==> config.mk <==
export PLATFORM = ihp-sg13g2
export DESIGN_NAME = ifmap_read_addr_gen
export DESIGN_NICKNAME = d
export VERILOG_FILES = /design/src/rtl/ifmap_read_addr_gen.sv
export SDC_FILE = /design/constraint.sdc
export NUM_CORES = 1
export LEC_CHECK = 0
export BUFFER_PORTS_ARGS = -buffer_cell sg13g2_buf_2
export CORE_ASPECT_RATIO = 1.25
export CORE_MARGIN = 22
export CORE_UTILIZATION = 45
export DETAILED_ROUTE_END_ITERATION = 10
export PLACE_DENSITY_LB_ADDON = 0.12
export SETUP_SLACK_MARGIN = 0.3
export SLEW_MARGIN = 20
export SYNTH_ARGS = -nofsm -noshare
export SYNTH_HDL_FRONTEND = slang
export SYNTH_SLANG_ARGS = --single-unit
==> constraint.sdc <==
create_clock -name clk -period 5.9 [get_ports clk]
set_input_delay 0.295 -clock clk [delete_from_list [all_inputs] [get_ports clk]]
set_output_delay 0.295 -clock clk [all_outputs]
set_load 0.01 [all_outputs]
==> src/rtl/ifmap_read_addr_gen.sv <==
// Read-address generator for the ifmap BRAM of one convolution tile, driven by the microsequencer read strobe.
// Optional sticky overrun detection when IFMAP_ADDR_OVERRUN_EN is defined.
module ifmap_read_addr_gen #(
    parameter int unsigned DIMENSION = 16,
    parameter int unsigned ADDR_W    = 10
) (
    input  logic              clk,
    input  logic              rst,
    input  logic              start,
    input  logic              en,
    input  logic [ADDR_W-1:0] base_addr,
    input  logic [9:0]        tile_offset,
    input  logic [9:0]        temporal_length,
    input  logic [4:0]        kernel_size,
    input  logic [1:0]        stride,
    input  logic [2:0]        padding,
    output logic [ADDR_W-1:0] bram_addr,
    output logic              rd_valid,
    output logic              ifmap_counter_done,
    output logic              ifmap_flag_1per16,
    output logic [9:0]        words_total,
    output logic              busy
`ifdef IFMAP_ADDR_OVERRUN_EN
    ,
    output logic              overrun
`endif
);

    localparam int unsigned CW = 10;

    typedef enum logic [1:0] {IDLE, LOAD, RUN, DONE} state_t;

    state_t      state, state_nx;
    logic [CW-1:0] count, count_inc;
    logic [CW-1:0] off_r, len_r;
    logic [4:0]    k_r;
    logic [1:0]    stride_r;
    logic [2:0]    pad_r;
    logic [CW-1:0] stride_val, n_in, need, avail, words;
    logic          accept, last;

    // Tile word count from the latched configuration, all in 10-bit arithmetic
    always_comb begin
        stride_val = (stride_r < 2'd2) ? CW'(1) : CW'(stride_r);
        n_in       = CW'(CW'(DIMENSION - 1) * stride_val) + CW'(k_r);
        need       = (n_in > CW'(pad_r)) ? n_in - CW'(pad_r) : CW'(0);
        avail      = (len_r > off_r) ? len_r - off_r : CW'(0);
        words      = (need < avail) ? need : avail;
    end

    assign count_inc = count + CW'(1);
    assign accept    = en && !start && (state == RUN) && (count < words_total);
    assign last      = accept && (count_inc == words_total);

    always_ff @(posedge clk or negedge rst) begin
        if (!rst) state <= IDLE;
        else      state <= state_nx;
    end

    always_comb begin
        state_nx = state;
        case (state)
            IDLE: if (start) state_nx = LOAD;
            LOAD: begin
                if (start)              state_nx = LOAD;
                else if (words == '0)   state_nx = DONE;
                else                    state_nx = RUN;
            end
            RUN: begin
                if (start)     state_nx = LOAD;
                else if (last) state_nx = DONE;
            end
            DONE: if (start) state_nx = LOAD;
            default: state_nx = IDLE;
        endcase
    end

    // Datapath: config latch, read counter and registered outputs
    always_ff @(posedge clk or negedge rst) begin
        if (!rst) begin
            count              <= '0;
            off_r              <= '0;
            len_r              <= '0;
            k_r                <= '0;
            stride_r           <= '0;
            pad_r              <= '0;
            bram_addr          <= '0;
            rd_valid           <= 1'b0;
            ifmap_counter_done <= 1'b0;
            ifmap_flag_1per16  <= 1'b0;
            words_total        <= '0;
            busy               <= 1'b0;
`ifdef IFMAP_ADDR_OVERRUN_EN
            overrun            <= 1'b0;
`endif
        end else begin
            rd_valid          <= accept;
            ifmap_flag_1per16 <= accept && (count_inc[3:0] == 4'd0);
            busy              <= (state_nx == LOAD) || (state_nx == RUN);
            if (start) begin
                off_r              <= tile_offset;
                len_r              <= temporal_length;
                k_r                <= kernel_size;
                stride_r           <= stride;
                pad_r              <= padding;
                count              <= '0;
                bram_addr          <= base_addr + ADDR_W'(tile_offset);
                ifmap_counter_done <= 1'b0;
`ifdef IFMAP_ADDR_OVERRUN_EN
                overrun            <= 1'b0;
`endif
            end else begin
                if (state == LOAD) begin
                    words_total <= words;
                    if (words == '0) ifmap_counter_done <= 1'b1;
                end
                if (accept) begin
                    count     <= count_inc;
                    bram_addr <= bram_addr + ADDR_W'(1);
                    if (last) ifmap_counter_done <= 1'b1;
                end
`ifdef IFMAP_ADDR_OVERRUN_EN
                if (en && (state == DONE)) overrun <= 1'b1;
`endif
            end
        end
    end

endmodule

Word level (Yosys, flattened, before mapping). Index checks and enable logic that the tools add are counted.

Shifts and indexed selects: 0. Divide/modulo/power cells: 0. $add $sub $neg: 6. Reduce and logical (&&, ||, !) cells: 13. Bitwise gates (word level): 1. $mul: 1. Magnitude comparators: 5. Eq/ne operators: 6. Mux-type cells: 19.

Operators by type and width (count): 2-to-1 mux 10 bit (7); adder 10 x 1 -> 10 bit (second input constant) (2); < comparator 10 bit (2); adder 10 bit (1); == test 10 bit (1); > comparator 10 bit (1); logical NOT 10 bit (1); 2-to-1 mux 2 bit (5); subtractor 10 bit (1); subtractor 7 x 3 -> 8 bit (1); adder 6 x 5 -> 7 bit (1); > comparator 7 x 3 -> 1 bit (1); == test 2 bit (second input constant) (3); multiplier 4 x 2 -> 6 bit (first input constant) (1); 2-to-1 mux 1 bit (6); one-hot mux 2 bit (3 select lines) (1); logical AND 1 bit (5); == test 2 x 1 -> 1 bit (second input constant) (2); logical NOT 4 bit (1); logical NOT 2 bit (1); < comparator 2 bit (second input constant) (1); AND reduction 2 bit (1); nonzero test 2 bit (1); OR reduction 2 bit (1); other kinds (3) (3).

Bits in read-only memories: 0. Bits in latches: 0. Memories kept: 0. Bits in registers: 66. Bits in writable memories: 0.

Depth between registers and ports, before layout.
Depth after elaboration: 14. Depth in mapped cells: 14.

Least setup slack after synthesis. No wires, ideal clock.

Path type: register to register. From: reg k_r[1]. To: reg words_total[4]. Path buffers: 1. Data arrival time: 1845 ps. Slack: 3935 ps. Cell stages (with the launch flop): 14. Cell sequence: dfrbpq_1 buf_16 or2_2 nand3_1 xnor2_1 nand3_1 a21o_2 xnor2_1 nand3b_1 o21ai_1 nand4_1 a21oi_2 nor2b_1 nand3b_1.

Word-level cells in the longest chain between the ends: 5. Elaborated cells between the ends (all ways): 6.

Ends and longest elaborated chain: from (decl) (RTL line 36) `logic [4:0] k_r;`; from (signal assigned) (RTL line 103) `k_r <= kernel_size;`; adder 6 x 5 -> 7 bit * (RTL line 45) `n_in = CW'(CW'(DIMENSION - 1) * stride_val) + CW'(k_r);`; subtractor 7 x 3 -> 8 bit / > comparator 7 x 3 -> 1 bit (equally long branches) (RTL line 46) `need = (n_in > CW'(pad_r)) ? n_in - CW'(pad_r) : CW'(0);`; 2-to-1 mux 10 bit * (RTL line 46); < comparator 10 bit (RTL line 48) `words = (need < avail) ? need : avail;`; 2-to-1 mux 10 bit * (RTL line 48); to (signal assigned) (RTL line 114) `words_total <= words;`; to (decl) (RTL line 21) `output logic [9:0] words_total,`.

Mark *: on every way between the ends. The rest lies on a longest branch, timed or not. A chain may end at the register's enable or synchronous reset.

Worst setup path after layout.
From: reg stride_r[1]. To: reg words_total[4].

Word-level cells in the longest chain between the ends: 8. Elaborated cells between the ends (all ways): 9.

Ends and longest elaborated chain: from (decl) (RTL line 37) `logic [1:0] stride_r;`; from (signal assigned) (RTL line 104) `stride_r <= stride;`; < comparator 2 bit (RTL line 44) `stride_val = (stride_r < 2'd2) ? CW'(1) : CW'(stride_r);`; 2-to-1 mux 2 bit * (RTL line 44); multiplier 4 x 2 -> 6 bit * (RTL line 45); adder 6 x 5 -> 7 bit * (RTL line 45); subtractor 7 x 3 -> 8 bit / > comparator 7 x 3 -> 1 bit (equally long branches) (RTL line 46); 2-to-1 mux 10 bit * (RTL line 46); < comparator 10 bit (RTL line 48); 2-to-1 mux 10 bit * (RTL line 48).

Marks and branches as above.

==> run summary <==
The clock latency reported for the late side of the worst-skew pair came out at 300 ps. The worst path buffer plus inverter count was 2. The largest net degree at the start of global routing is 17, and the post-detailed-routing wire length is 15300 µm. Setup repair after global routing left no endpoint under its margin. The total vias in the final route came out at 3874. Among all flip-flop cells after synthesis, the most frequent one is dfrbpq_1. After synthesis, the netlist uses 39 different library cells. The run gives 0.824 as the remaining max-slew budget at the tightest pin.

The synthesis warning total came out at 1. Leaving out fill and tap cells, the most frequent cells in the layout are buf_2, dfrbpq_1, nand2_1. The tap cell count came out at 0. In this run, the number of DRC markers left after iteration 0 of detailed routing was 264. The first TritonRoute pass finished after 4 iterations. The slowest stage of the critical path belongs to the cell nand4_1. Fraction of layout cells with a size suffix above 1: 0.151.

The number of antenna diodes in the final layout is 0. The tools report the total track usage as 0.0685. The number of hold buffers added after CTS was 0.

For this run the aggregate overflow at the end of global routing stands at 0. Once detail routing completed, the nets flagged for antenna violations numbered 0. The final critical delay including setup and external delays was 2350 ps.

The critical path arrival is 2530 ps, and the top-level I/O count is 68. The mean routed wirelength per cell works out to 24.7 µm. The detailed placement HPWL was 12400 µm; the number of buffer cells added on primary ports was 64.

The die area is 31600 µm². The area growth from synthesis to layout came out at 15.1%. The kind of path behind the tightest hold check was input pin to flip-flop. By startpoint and endpoint, the worst setup path is classified as flip-flop to flip-flop. Clock-pin slew was measured on the worst setup and hold paths at 30 ps. Along the worst path, the maximum fanout reaches 8. The number of nets in the layout is 666. The clock tree synthesis step divided the H-tree into 4 levels. The run gives 3897 as the number of global-route vias before repair. The logs give 621 for the final cell count without fillers and 8490 µm for the sum of routed wire segments on Metal2.

The root buffer cell chosen for the clock tree is buf_8. Dividing total power by cell area gives a power density of 171 nW/µm². For the sequential share of the synthesized area, the log shows 0.384. Detailed routing placed a total of 551 µm of wire on Metal4. The core region is 17500 µm². The total number of clock tree sinks was 63. The final reports fail on fanout limit.

The initialized floorplan defines 39 standard-cell rows. Total CTS buffers: 17. The cell area that synthesis handed to floorplanning was 8030 µm².

Measured along the y axis, the die boundary spans 193 µm. Based on the critical path, the design can be clocked at up to 0.425 GHz. The average cell area after synthesis was 14.9 µm². On the final layout, the worst clock skew is 15.2 ps. Number of antenna violations at the first check in global routing: 0. The post-CTS setup buffer count came out at 0. STA classifies the critical path startpoint as a flip-flop. Using the TritonRoute via totals, the vias-per-cell ratio works out to 6.24. The initial core utilization is 0.458. After routing, the total negative slack on setup checks comes to 0 ps.

Number of max-slew violations in the final report: 0. The number of cells after detailed placement was 603; the first-pass GRT wire length was 24200 µm. In this run the deepest clock path goes through 2 buffers. The largest single stage delay on the critical path is 280 ps. The leakage dissipation was 570 nW. The last weighted congestion value of the routability-driven placer came out at 0.536.

Max-cap violations in this run came to 0. The run finished, with violations left. Once the clock tree was built, the resizer swapped 0 gates to a different size. Detailed routing placed a total of 6270 µm of wire on Metal3. For the final hold violation count, the log shows 0. The flip-flop and latch count after synthesis was 63; the overall power was 1.58 mW.

The leading cell type in the layout, fill and taps excluded was buf_2. The logs give 1 for the number of max-fanout violations in the final report and 541 for the number of instances in the synthesized netlist. Data on the critical path is required at its endpoint by 6070 ps.

The signal on the critical path passes through buf_1, inv_1, nor2_1, a221oi_1, a22oi_1, a21o_2, nand3_1, nand3_1, nand4_1, a21oi_1, a21oi_2, nor2b_1, nand3b_1. The worst-case IR drop observed on VDD is 2.87 mV. For this run, design rule violations remaining after detail routing come to 0. The most common cell type on the critical path is nand3_1. STA classifies the critical path endpoint as a flip-flop.

For the pin with the worst max-slew slack, the measured transition is 442 ps. Measured along the x axis, the die boundary spans 164 µm. TritonCTS built the clock tree. Setup violations remaining at the end of the flow were counted as 0.

Grouping stages by cell kind, the critical path spends the most delay in simple AND/OR/NAND/NOR gates. Share of the cycle needed by the critical path after routing: 0.399.
[cell usage after synthesis, types with 2 or more instances]
master / count / area share
nor2_1: 45 / 0.041
nor3_1: 10 / 0.011
nor3_2: 2 / 0.0041
xnor2_1: 32 / 0.058
and2_1: 13 / 0.015
inv_1: 26 / 0.018
a221oi_1: 13 / 0.023
buf_4: 2 / 0.0036
nand3b_1: 6 / 0.0095
nor4_1: 8 / 0.011
a22oi_1: 9 / 0.012
nand2b_1: 18 / 0.020
nand4_1: 7 / 0.0095
and3_1: 8 / 0.013
or2_2: 3 / 0.0041
mux2_1: 25 / 0.056
o21ai_1: 44 / 0.050
and4_1: 5 / 0.0090
or2_1: 6 / 0.0068
or3_1: 2 / 0.0032
nor2b_1: 21 / 0.024
buf_8: 3 / 0.0088
buf_1: 21 / 0.019
a21oi_1: 32 / 0.036
nand3_1: 20 / 0.023
xor2_1: 24 / 0.043
nand2_1: 50 / 0.045
nand2_2: 2 / 0.0027
a21o_1: 11 / 0.017
buf_2: 2 / 0.0023
dfrbpq_1: 63 / 0.38
[final timing paths]
check,from,depth (start not counted),to,slack [ps]
worst max-delay path,stride_r[1],13,words_total[4],3550
worst min-delay path,temporal_length[9],3,len_r[9],160
worst max register to register,stride_r[1],13,words_total[4],3550
worst min register to register,count[9],1,count[9],280
max in group asynchronous,rst,4,words_total[5],4990
min in group asynchronous,rst,2,len_r[9],400
[logic make-up after synthesis]
| logic type | share of synthesized area |
|---|---|
| buffers and inverters | 0.0578 |
| multiplexers | 0.0589 |
| other | 0.000903 |
| AND/OR/NAND/NOR | 0.255 |
| XOR/XNOR | 0.101 |
| flip-flops | 0.384 |
| AO/OA/AOI/OAI | 0.142 |
[metal layers]
layer / track usage / vias up / part of all wire
Metal1: - / 2071 / -
Metal2: 0.187 / 1725 / 0.55
Metal3: 0.0978 / 78 / 0.41
Metal4: 0.000584 / 0 / 0.036
Metal5: 0 / - / 0
[state kept, by name, indices dropped and copies added, names as in the netlist, 2 cells and up]
name,count
pad_r,3
words_total,7
state,2
len_r,10
k_r,5
count,10
stride_r,2
bram_addr,10
off_r,10
[area by class of cell]
class                      instances  area, µm²
clock buffer                      17        749
multi-input combinational        421       4480
inverter                          27        149
fill                            1024       8300
sequential                        63       3090
timing repair buffer              89        762
tie                                3       21.8
clock inverter                     1       5.44
[worst reg2reg max path, stage delays in order, from the launching register on]
cell and delay (ps):
dfrbpq_1 240, buf_1 180, inv_1 150, nor2_1 130, a221oi_1 140, a22oi_1 170, a21o_2 170, nand3_1 180
nand3_1 100, nand4_1 280, a21oi_1 160, a21oi_2 130, nor2b_1 100, nand3b_1 90
[stage by stage]
step | utilization | hold slack [ps] | setup slack [ps] | instance area, µm²
finish | 0.527 | 165 | 3550 | 9250
floorplan | - | 257 | 3930 | 8050
global placement | 0.484 | 266 | 3630 | 8500
global route | 0.527 | 123 | 3290 | 9250
CTS | 0.527 | 155 | 3550 | 9250
detailed placement | 0.484 | 268 | 3570 | 8500
[power breakdown]
group | total, mW | internal, mW | switching [mW]
Clock | 0.558 | 0.406 | 0.152
Combinational | 0.337 | 0.154 | 0.183
Sequential | 0.688 | 0.643 | 0.0450
Total | 1.58 | 1.20 | 0.380
No activity file was read; power rests on OpenSTA's default activity.
